===== src/rtl/stoch_round_pkg.sv =====
// Shared definitions for the stochastic-rounding unit.
//   SR_RND_W     : width of the LFSR sample (and of the dropped fraction)
//   SR_IN_W_DEF  : default input word width
//   SR_OUT_W_DEF : default output word width
//   sr_sat_max() : largest positive value of a signed word of the given width
package stoch_round_pkg;

    localparam int unsigned SR_RND_W     = 7;
    localparam int unsigned SR_IN_W_DEF  = 16;
    localparam int unsigned SR_OUT_W_DEF = SR_IN_W_DEF - SR_RND_W;

    function automatic int unsigned sr_sat_max(input int unsigned out_w);
        return (32'd1 << (out_w - 1)) - 32'd1;
    endfunction

endpackage


===== src/rtl/stoch_round_core.sv =====
// Combinational add / arithmetic-shift / positive-saturate datapath.
// Ports:
//   data  : signed input word (IN_W bits, SR_RND_W fractional bits)
//   rnd   : random sample added to the fraction before truncation
//   res_c : floor((data + rnd) / 2^SR_RND_W), clipped to the positive max
//   sat_c : result was clipped
module stoch_round_core
    import stoch_round_pkg::*;
#(
    parameter int unsigned IN_W  = SR_IN_W_DEF,
    parameter int unsigned OUT_W = SR_OUT_W_DEF
) (
    input  logic [IN_W-1:0]     data,
    input  logic [SR_RND_W-1:0] rnd,
    output logic [OUT_W-1:0]    res_c,
    output logic                sat_c
);

    localparam int unsigned SUM_W = IN_W + 1;
    localparam int unsigned Q_W   = SUM_W - SR_RND_W;
    localparam logic [Q_W-1:0]   SAT_MAX_Q   = Q_W'(sr_sat_max(OUT_W));
    localparam logic [OUT_W-1:0] SAT_MAX_OUT = OUT_W'(sr_sat_max(OUT_W));

    logic [SUM_W-1:0] sum;
    logic [Q_W-1:0]   q;
    logic             unused_frac;

    // One guard bit keeps the positive carry of (max + rnd) from wrapping.
    always_comb begin
        sum   = {data[IN_W-1], data} + SUM_W'(rnd);
        q     = sum[SUM_W-1:SR_RND_W];
        // rnd is never negative, so only the upper clamp can trigger.
        sat_c = !q[Q_W-1] && (q > SAT_MAX_Q);
        res_c = sat_c ? SAT_MAX_OUT : q[OUT_W-1:0];
    end

    assign unused_frac = ^sum[SR_RND_W-1:0];

endmodule


===== src/rtl/stoch_round_unit.sv =====
// Stochastic-rounding narrowing stage with a 2-deep valid/ready pipeline.
// Stage 1 captures the word together with its LFSR sample; stage 2 holds
// the rounded, saturated result. Each accepted word advances the LFSR once.
// Ports:
//   clk, rst                      : clock, async active-high reset
//   in_valid/in_ready/in_data     : upstream handshake and signed word
//   rnd, rnd_en                   : LFSR sample and LFSR advance enable
//   out_valid/out_ready/out_data  : downstream handshake and result
//   out_sat                       : result was clipped
// Optional (SR_SAT_CNT_EN defined):
//   sat_cnt_clr : synchronous clear of the saturation counter
//   sat_cnt     : saturating count of clipped output transfers
module stoch_round_unit
    import stoch_round_pkg::*;
#(
    parameter int unsigned IN_W   = SR_IN_W_DEF,
    parameter int unsigned DROP_W = SR_RND_W,
    parameter int unsigned OUT_W  = IN_W - DROP_W
) (
    input  logic                clk,
    input  logic                rst,
    input  logic                in_valid,
    output logic                in_ready,
    input  logic [IN_W-1:0]     in_data,
    input  logic [SR_RND_W-1:0] rnd,
    output logic                rnd_en,
    output logic                out_valid,
    input  logic                out_ready,
    output logic [OUT_W-1:0]    out_data,
    output logic                out_sat
`ifdef SR_SAT_CNT_EN
    ,
    input  logic                sat_cnt_clr,
    output logic [15:0]         sat_cnt
`endif
);

    if (DROP_W != SR_RND_W) begin : g_bad_drop_w
        $error("stoch_round_unit: DROP_W must equal the LFSR width (7)");
    end

    logic                s1_valid;
    logic [IN_W-1:0]     s1_data;
    logic [SR_RND_W-1:0] s1_rnd;
    logic                s2_adv;
    logic                s1_adv;
    logic                accept;
    logic [OUT_W-1:0]    core_res;
    logic                core_sat;

    // Handshake: stage 2 can take data when empty or draining.
    always_comb begin
        s2_adv   = !out_valid || out_ready;
        s1_adv   = s1_valid && s2_adv;
        in_ready = !rst && (!s1_valid || s2_adv);
        accept   = in_valid && in_ready;
        rnd_en   = accept;
    end

    // Stage 1: capture word and its random sample.
    always_ff @(posedge clk or posedge rst) begin
        if (rst) begin
            s1_valid <= 1'b0;
            s1_data  <= '0;
            s1_rnd   <= '0;
        end else if (accept) begin
            s1_valid <= 1'b1;
            s1_data  <= in_data;
            s1_rnd   <= rnd;
        end else if (s1_adv) begin
            s1_valid <= 1'b0;
        end
    end

    stoch_round_core #(
        .IN_W  (IN_W),
        .OUT_W (OUT_W)
    ) u_core (
        .data  (s1_data),
        .rnd   (s1_rnd),
        .res_c (core_res),
        .sat_c (core_sat)
    );

    // Stage 2: registered result, held while stalled.
    always_ff @(posedge clk or posedge rst) begin
        if (rst) begin
            out_valid <= 1'b0;
            out_data  <= '0;
            out_sat   <= 1'b0;
        end else if (s2_adv) begin
            out_valid <= s1_valid;
            if (s1_valid) begin
                out_data <= core_res;
                out_sat  <= core_sat;
            end
        end
    end

`ifdef SR_SAT_CNT_EN
    // Count clipped output transfers; clear wins over increment.
    always_ff @(posedge clk or posedge rst) begin
        if (rst) begin
            sat_cnt <= '0;
        end else if (sat_cnt_clr) begin
            sat_cnt <= '0;
        end else if (out_valid && out_ready && out_sat && (sat_cnt != 16'hFFFF)) begin
            sat_cnt <= sat_cnt + 16'd1;
        end
    end
`endif

endmodule


===== config.mk =====
export PLATFORM = asap7
export DESIGN_NAME = stoch_round_unit
export DESIGN_NICKNAME = d
export VERILOG_FILES = /design/src/rtl/stoch_round_pkg.sv /design/src/rtl/stoch_round_core.sv /design/src/rtl/stoch_round_unit.sv
export SDC_FILE = /design/constraint.sdc
export NUM_CORES = 1
export LEC_CHECK = 0
export BUFFER_PORTS_ARGS = -buffer_cell BUFx4_ASAP7_75t_R
export CAP_MARGIN = 15
export CORE_ASPECT_RATIO = 1.2
export CORE_MARGIN = 1
export CORE_UTILIZATION = 45
export CORNER = WC
export CTS_CLUSTER_SIZE = 20
export DETAILED_ROUTE_END_ITERATION = 12
export PLACE_DENSITY = 0.71
export SYNTH_ARGS = -nofsm -noshare
export SYNTH_HDL_FRONTEND = slang
export SYNTH_HIERARCHICAL = 1
export SYNTH_MINIMUM_KEEP_SIZE = 0
export SYNTH_SLANG_ARGS = --single-unit
export TNS_END_PERCENT = 30

===== constraint.sdc =====
# times in ps, capacitances in fF
create_clock -name clk -period 547 [get_ports clk]
set_clock_uncertainty 5 [all_clocks]
set_input_delay 54.7 -clock clk [delete_from_list [all_inputs] [get_ports clk]]
set_output_delay 54.7 -clock clk [all_outputs]
set_load 5 [all_outputs]

==> flow_summary.yaml, run 1 <==
status:
  status: "completed"
clocking:
  clock-root-buffer: "BUFx2"
  clk-insertion-delay-late_ps: 78
  cts_buffer_depth: 2
  cts_sinks: 35
  htreeDepth: 2
  cts-buffers-inserted: 5
  tritoncts: "done"
  post-cts-setup-buffers: 0
  path_clk_slew_ps: 50
placed_design:
  hpwl_um: 400
  globalplace.congestion: 0.532
  port-buffer-count: 39
  place_inst: 364
global_route:
  grt_max_degree: 38
  grt_overflow: 0
  grt_pass1_vias: 2120
  grtUsageTotal_pct: 6.34
  grt_pass1_wl_um: 867
synthesis:
  synthFlopType: "DFFASRHQNx1"
  synth_warnings: 33
  ys_seq_area_share_pct: 43.0
  ys_ff_latch: 35
  synthCells: 232
  async_reset_ff_share_pct: 100
  syn_area_um2: 30.9
  yosysTopAreaCell: "DFFASRHQNx1"
  ys_types: 33
  synth_area_per_cell_um2: 0.133
  synth_top_area_share_pct: 43.0
  synth.area.top_cells: "DFFASRHQNx1, AOI22x1, INVx1, AND3x1, OR3x1"
drt:
  drtAntennaViolNets: 0
  vias: 2089
  finalWirelength_um: 502
  dr.pass1.iters: 3
  via_per_inst: 5.60
  drc: 0
  drt_iter0_markers: 22
  wl_per_cell_um: 1.35
sta:
  setup_viol: 0
  slew_headroom_pct: 37.9
  rsz0062_at_grt: "false"
  tns_ps: 0
  report.final.slew_viol_count: 0
  final_hold_viol_count: 0
  final.period_utilization_pct: 95.5
  fmax_mhz: 1920
  fin_hold_ws_ps: 12.7
  period_needed_ps: 522
  worst_pin_slew_ps: 199
layout:
  drive_above_1_share_pct: 28.3
  finalNonFillerCells: 373
  layout_common_cells: "INVx1, BUFx4, DFFASRHQNx1, TIEHIx1, AND3x1"
  mostFrequentLayoutCell: "INVx1"
  final_core_util_pct: 56.9
  diodes: 0
  fin_nets: 333
  syn_to_final_growth_pct: 23.3
setup_path:
  crit_arrival_ps: 567
  rr_worst_depth: 9
  worstSetupPathType: "register to register"
  slowest_stage: "DFFASRHQNx1"
  required_ps: 592
  timing.critical_path.buf_inv: 1
  max_stage_delay_ps: 104
  crit_chain: "INVx1 -> XOR2x2 -> OA211x2 -> AO221x2 -> AND3x2 -> AND5x1 -> OA22x2 -> OR3x1 -> OA21x2"
  worst_setup_path_start_kind: "register"
  crit_family: "compound AO/OA/AOI/OAI gates"
  end_kind: "register"
  crit_cells: 9
  cp_max_fo: 6
floorplanning:
  dieWidth_um: 9.56
  rows: 33
  die_h_um: 11.1
  start_util_pct: 46.2
  dieArea_um2: 106
  core_um2: 66.9
  io_pins: 40
run:
  max_cap_violations: 0
pwr:
  ir_drop_mv: 1.10
  cellLeakagePower_nw: 335
  powerDensity_nw_per_um2: 5190
hold_path:
  hold_path_depth: 3
  min-delay-path-class: "primary input to register"
[through the flow]
| stage | total power [W] | cell area (um^2) | worst slack, ps |
|---|---|---|---|
| after CTS | 0.000198 | 38.1 | 26.9 |
| final | 0.000197 | 38.1 | 24.8 |
| after global routing | 0.000204 | 38.1 | 13.5 |
| after global placement | 0.000161 | 37.2 | 45.6 |
| after detailed placement | 0.000162 | 37.2 | 38.5 |
| after floorplan | 0.000144 | 32.4 | 48.5 |
[sequential cells by signal (all words and copies together), names as in the netlist]
register / count
s1_valid: 1
out_sat: 1
s1_rnd: 7
s1_data: 16
out_data: 9
out_valid: 1
[repair_timing]
action	CTS	global route
endpoints found under the setup margin	0	0
hold buffers	1	0
gates resized for setup	0	0
hold endpoints to repair	1	0
[cells in the mapped netlist, types with 2 or more instances]
library cell / count
XOR2x2: 3
MAJx2: 2
AND5x1: 3
OR3x1: 15
AO22x1: 2
BUFx12f: 2
NAND3x1: 2
AO21x1: 6
BUFx2: 7
OA21x2: 11
OR2x2: 5
OA31x2: 2
AND4x1: 3
AND2x2: 3
BUFx6f: 2
AOI22x1: 23
INVx1: 65
NOR2x1: 3
DFFASRHQNx1: 35
AND3x1: 25
[worst paths after layout]
check,to,slack (ps),start
worst min-delay path,out_valid$_DFFE_PP0P_,13,out_ready
worst max register to register,out_data[6]$_DFFE_PP0P_,25,s1_data[4]$_DFFE_PP0P_
worst min register to register,s1_rnd[5]$_DFFE_PP0P_,78,s1_rnd[5]$_DFFE_PP0P_
max in group asynchronous,out_sat$_DFFE_PP0P_,362,rst
min in group asynchronous,s1_data[0]$_DFFE_PP0P_,20,rst
worst max-delay path,out_data[6]$_DFFE_PP0P_,25,s1_data[4]$_DFFE_PP0P_
[worst register-to-register path: cells and delay by family, from the launching register on]
| family | cells | stage delay, ps |
|---|---|---|
| xor gates and xnor gates | 1 | 54 |
| buffers and inverters | 1 | 30 |
| AOI/OAI and AO/OA | 4 | 154 |
| and+or+nand+nor | 3 | 148 |
| DFF | 1 | 104 |
[cells by family after synthesis]
family                     share of synthesized area (%)
and+or+nand+nor                                     19.2
other                                              0.142
DFF                                                 43.0
xor gates and xnor gates                            2.08
adders and majority gates                          0.850
buffers and inverters                               14.2
AOI/OAI and AO/OA                                   20.6
[cell type report]
type                            instances  area, um^2
Timing Repair Buffer                   46        4.51
Tie cell                               35        1.53
Sequential cell                        35        13.3
Inverter                               65        2.86
Fill cell                             378        28.8
Tap cell                               66        1.92
Multi-Input combinational cell        118        13.2
Clock buffer                            8       0.787
[power by group]
part           internal [W]  switching (W)  total (W)
Clock             0.0000182      0.0000192  0.0000375
Combinational     0.0000410      0.0000417  0.0000830
Sequential        0.0000701     0.00000677  0.0000770
[layer usage]
metal | track usage (%) | up-vias | wire, um
M7 | 0 | - | 0
M6 | 0 | 0 | 0
M1 | - | 870 | -
M2 | 12.0 | 1101 | 177
M3 | 13.4 | 96 | 260
M5 | 2.48 | 0 | 21
M4 | 3.05 | 22 | 43
No activity file was read; power rests on OpenSTA's default activity.
==> inputs of run 2 (changes only) <==
--- a/config.mk
+++ b/config.mk
@@ -14,6 +14,7 @@
 export CTS_CLUSTER_SIZE = 20
 export DETAILED_ROUTE_END_ITERATION = 12
 export PLACE_DENSITY = 0.71
+export REMOVE_ABC_BUFFERS = 1
 export SYNTH_ARGS = -nofsm -noshare
 export SYNTH_HDL_FRONTEND = slang
 export SYNTH_HIERARCHICAL = 1
==> run 2 against run 1 <==
  * Final cell count decreased by 0.54%
  * Combinational power about the same
  * Count of clock-buffer cells in the layout unchanged
  * Largest power group unchanged
  * Worst hold slack lost 2.0 ps
  * Critical path type unchanged
  * Flip-flop and latch count did not move
  * Die area stayed put
==> flow_summary.yaml, run 2 (synthesis results as in run 1) <==
clocking:
  cts_buffer_depth: 2
  post_cts_resized: 0
  cts_sinks: 35
  clock-root-buffer: "BUFx2"
  path_clk_slew_ps: 50
  tritoncts: "done"
  hold_buffers: 1
  htreeDepth: 2
  post-cts-setup-buffers: 0
  cts-buffers-inserted: 5
  clk-insertion-delay-late_ps: 77
floorplanning:
  rows: 33
  dieWidth_um: 9.56
  io_pins: 40
  start_util_pct: 46.2
  die_h_um: 11.1
  dieArea_um2: 106
  core_um2: 66.9
status:
  status: "completed"
sta:
  report.final.slew_viol_count: 0
  worst_pin_slew_ps: 235
  slew_headroom_pct: 26.7
  period_needed_ps: 515
  final_hold_viol_count: 0
  final.period_utilization_pct: 94.1
  fin_hold_ws_ps: 10.6
  rsz0062_at_grt: "false"
  tns_ps: 0
  fmax_mhz: 1940
  setup_viol: 0
layout:
  layout_common_cells: "INVx1, BUFx4, DFFASRHQNx1, TIEHIx1, AND3x1"
  reg_top3: "s1_data x16, out_data x9, s1_rnd x7"
  seqCellArea_um2: 13.3
  syn_to_final_growth_pct: 23.0
  largest-register: "s1_data"
  fillerInstances: 406
  fin_nets: 331
  drive_above_1_share_pct: 27.9
  multiInputGateArea_um2: 13.2
  largest_reg_flops: 16
  mostFrequentLayoutCell: "INVx1"
  diodes: 0
setup_path:
  crit_chain: "INVx1 -> XOR2x2 -> OA211x2 -> AO221x2 -> AND3x2 -> AND5x1 -> OA22x2 -> OR3x1 -> OA21x2"
  crit_family: "compound AO/OA/AOI/OAI gates"
  worst_r2r_endpoint: "out_data[6]$_DFFE_PP0P_"
  timing.critical_path.buf_inv: 1
  worst_setup_path_start_kind: "register"
  max_stage_delay_ps: 101
  cp_max_fo: 6
  crit_arrival_ps: 560
  crit_cells: 9
  worstSetupPathType: "register to register"
  required_ps: 592
  end_kind: "register"
  regToRegStartpoint: "s1_data[4]$_DFFE_PP0P_"
  slowest_stage: "DFFASRHQNx1"
  ff2ff_setup_slack_ps: 32
  rr_worst_depth: 9
drt:
  via_per_inst: 5.67
  drc: 0
  vias: 2103
  finalWirelength_um: 481
  dr.pass1.iters: 4
  drtAntennaViolNets: 0
  wl_per_cell_um: 1.30
  drt_iter0_markers: 25
global_route:
  grt_pass1_wl_um: 858
  grt_max_degree: 35
  grt_overflow: 0
  grt_pass1_vias: 2097
  grtUsageTotal_pct: 6.22
run:
  max_cap_violations: 0
pwr:
  ir_drop_mv: 1.12
  powerDensity_nw_per_um2: 5180
  cellLeakagePower_nw: 334
hold_path:
  hold-path-endpoint: "out_valid$_DFFE_PP0P_"
  min-delay-path-class: "primary input to register"
  min-delay-start: "out_ready"
  hold_path_depth: 3
placed_design:
  globalplace.congestion: 0.535
  hpwl_um: 379
  port-buffer-count: 39
## run 2: changes by cell type in the layout (fill, tap and decap cells not counted)
cell,delta
BUFx3,-1
BUFx6f,+1
BUFx2,-2
## run 2: worst max path at each step
| stage | to | start |
|---|---|---|
| 2_1_floorplan | rnd_en | s1_valid$_DFFE_PP0P_ |
| 5_1_grt | out_data[6]$_DFFE_PP0P_ | s1_data[4]$_DFFE_PP0P_ |
| 3_5_place_dp | out_data[6]$_DFFE_PP0P_ | s1_data[4]$_DFFE_PP0P_ |
| 6_report | out_data[6]$_DFFE_PP0P_ | s1_data[4]$_DFFE_PP0P_ |
| 3_3_place_gp | out_data[6]$_DFFE_PP0P_ | s1_data[4]$_DFFE_PP0P_ |
| 4_1_cts | out_data[6]$_DFFE_PP0P_ | s1_data[4]$_DFFE_PP0P_ |
## run 2: per-stage QoR
step / total power (W) / std cells / cell area, um^2 / util (%) / setup WS [ps]
after floorplan: 0.000141 / 253 / 30.8 / - / -4.47
after global placement: 0.000161 / 362 / 37.1 / 55.5 / 45.2
after detailed placement: 0.000162 / 362 / 37.1 / 55.5 / 36.5
after CTS: 0.000198 / 371 / 38.0 / 56.8 / 29.8
after global routing: 0.000204 / 371 / 38.0 / 56.8 / 19.7
final: 0.000197 / 371 / 38.0 / 56.8 / 32.1
## run 2: per-layer routing
layer,GRT usage [%],vias up,wire length [um]
M7,0,-,0
M6,0,0,0
M5,2.36,0,19
M4,3.16,23,44
M3,12.9,84,255
M2,12.0,1130,161
M1,-,866,-
## run 2: area by class of cell
type | instances | share of cell area, %
Clock buffer | 8 | 2.07
Inverter | 65 | 7.52
Multi-Input combinational cell | 118 | 34.7
Sequential cell | 35 | 34.9
Tap cell | 66 | 5.07
Tie cell | 35 | 4.03
Timing Repair Buffer | 44 | 11.6
## run 2: tightest hold or removal path, stage by stage
cell and delay, ps:
BUFx2 19, BUFx4 35, OAI21x1 14
## run 2: power breakdown
part / internal (W) / total [W] / switching (W)
clock network: 0.0000183 / 0.0000372 / 0.0000189
registers: 0.0000701 / 0.0000768 / 0.00000663
logic: 0.0000411 / 0.0000827 / 0.0000415
total: 0.000129 / 0.000197 / 0.0000670
==> inputs of run 3 (changes only) <==
--- a/config.mk
+++ b/config.mk
@@ -13,7 +13,7 @@
 export CORNER = WC
 export CTS_CLUSTER_SIZE = 20
 export DETAILED_ROUTE_END_ITERATION = 12
-export PLACE_DENSITY = 0.71
+export PLACE_DENSITY = 0.69
 export REMOVE_ABC_BUFFERS = 1
 export SYNTH_ARGS = -nofsm -noshare
 export SYNTH_HDL_FRONTEND = slang
==> run 3 against run 2 <==
  * Cell area is 0.12% higher
  * Worst hold slack gained 2.4 ps
  * Critical endpoint unchanged
  * Critical path depth stayed put
  * Setup slack worse by 3.7 ps
  * Utilization increased by 0.065 points
  * Global-route usage fell by 0.092 points
  * Final cell count stayed put
  * Total power down 0.11%
==> flow_summary.yaml, run 3 (synthesis results as in run 1) <==
status:
  status: "completed"
layout:
  drive_above_1_share_pct: 27.9
  layout_common_cells: "INVx1, BUFx4, DFFASRHQNx1, TIEHIx1, AND3x1"
  reg_top3: "s1_data x16, out_data x9, s1_rnd x7"
  largest-register: "s1_data"
  final_cell_area_um2: 38.0
  finalNonFillerCells: 371
  fin_nets: 331
  fillerInstances: 395
  diodes: 0
  syn_to_final_growth_pct: 23.1
  mostFrequentLayoutCell: "INVx1"
  largest_reg_flops: 16
hold_path:
  min-delay-start: "out_ready"
  min-delay-path-class: "primary input to register"
sta:
  setup_viol: 0
  report.final.slew_viol_count: 0
  fmax_mhz: 1930
  final.period_utilization_pct: 94.8
  worst_pin_slew_ps: 211
  tns_ps: 0
  final_hold_viol_count: 0
  period_needed_ps: 519
  rsz0062_at_grt: "false"
  slew_headroom_pct: 34.0
drt:
  via_per_inst: 5.68
  drt_iter0_markers: 46
  drtAntennaViolNets: 0
  wl_per_cell_um: 1.32
  finalWirelength_um: 488
  drc: 0
  dr.pass1.iters: 2
  vias: 2107
floorplanning:
  io_pins: 40
  core_um2: 66.9
  start_util_pct: 46.2
  dieArea_um2: 106
  rows: 33
  die_h_um: 11.1
  dieWidth_um: 9.56
setup_path:
  regToRegStartpoint: "s1_data[4]$_DFFE_PP0P_"
  cp_max_fo: 6
  crit_arrival_ps: 563
  end_kind: "register"
  worstSetupPathType: "register to register"
  required_ps: 591
  worst_setup_path_start_kind: "register"
  ff2ff_setup_slack_ps: 28
  crit_start: "s1_data[4]$_DFFE_PP0P_"
clocking:
  tritoncts: "done"
  path_clk_slew_ps: 48
  hold_buffers: 1
  cts_sinks: 35
  cts_buffer_depth: 2
  post_cts_resized: 0
  cts-buffers-inserted: 5
  post-cts-setup-buffers: 0
  clock-root-buffer: "BUFx2"
  htreeDepth: 2
  clk-insertion-delay-late_ps: 76
placed_design:
  hpwl_um: 390
  port-buffer-count: 39
  placed_area_um2: 37.2
  place_inst: 362
  globalplace.congestion: 0.519
pwr:
  cellLeakagePower_nw: 335
  powerDensity_nw_per_um2: 5170
  ir_drop_mv: 1.36
  p_total_w: 0.000197
global_route:
  grt_pass1_wl_um: 853
  grt_max_degree: 34
  grtUsageTotal_pct: 6.13
  grt_overflow: 0
  grt_pass1_vias: 2018
run:
  max_cap_violations: 0
==> run 3: cell count changes in the layout (fill, tap and decap cells not counted) <==
cell	change
BUFx2	-1
BUFx5	+1
==> run 3: worst max-delay path: stages (launching register included) <==
cell and delay (ps):
DFFASRHQNx1 101, INVx1 30, XOR2x2 53, OA211x2 38, AO221x2 51, AND3x2 61
AND5x1 65, OA22x2 34, OR3x1 22, OA21x2 31
==> run 3: metrics by stage <==
stage | hold slack (ps) | util, % | worst slack (ps)
after floorplan | 42.2 | - | -4.47
after global placement | 77.6 | 55.6 | 44.9
after detailed placement | 78.8 | 55.6 | 37.1
after CTS | 12.7 | 56.9 | 28.6
after global routing | 9.85 | 56.9 | 15.7
final | 13.1 | 56.9 | 28.4
==> run 3: routing by layer <==
metal	up-vias	share of wire (%)	track usage (%)	routed length, um
M1	866	-	-	-
M3	89	53	12.8	258
M2	1132	34	12.3	167
M7	-	0	0	0
M4	20	8.6	2.81	42
M5	0	3.9	2.00	19
M6	0	0	0	0
==> run 3: path summary, 6_finish.rpt <==
check / endpoint / depth (start not counted)
hold / removal: out_valid$_DFFE_PP0P_ / 3
setup / recovery: out_data[6]$_DFFE_PP0P_ / 9
min in group asynchronous: s1_rnd[1]$_DFFE_PP0P_ / 2
hold reg to reg: s1_rnd[4]$_DFFE_PP0P_ / 1
max in group asynchronous: s1_data[11]$_DFFE_PP0P_ / 3
setup reg to reg: out_data[6]$_DFFE_PP0P_ / 9
==> run 3: area by class of cell <==
class,instances,area (um^2),share of cell area [%]
sequential,35,13.3,34.9
multi-input combinational,118,13.2,34.7
timing repair buffer,44,4.46,11.7
inverter,65,2.86,7.52
tap,66,1.92,5.06
tie,35,1.53,4.03
clock buffer,8,0.787,2.07
==> run 3: power by group <==
| group | switching, W | internal [W] |
|---|---|---|
| Sequential | 0.00000655 | 0.0000701 |
| Clock | 0.0000186 | 0.0000183 |
| Combinational | 0.0000416 | 0.0000410 |
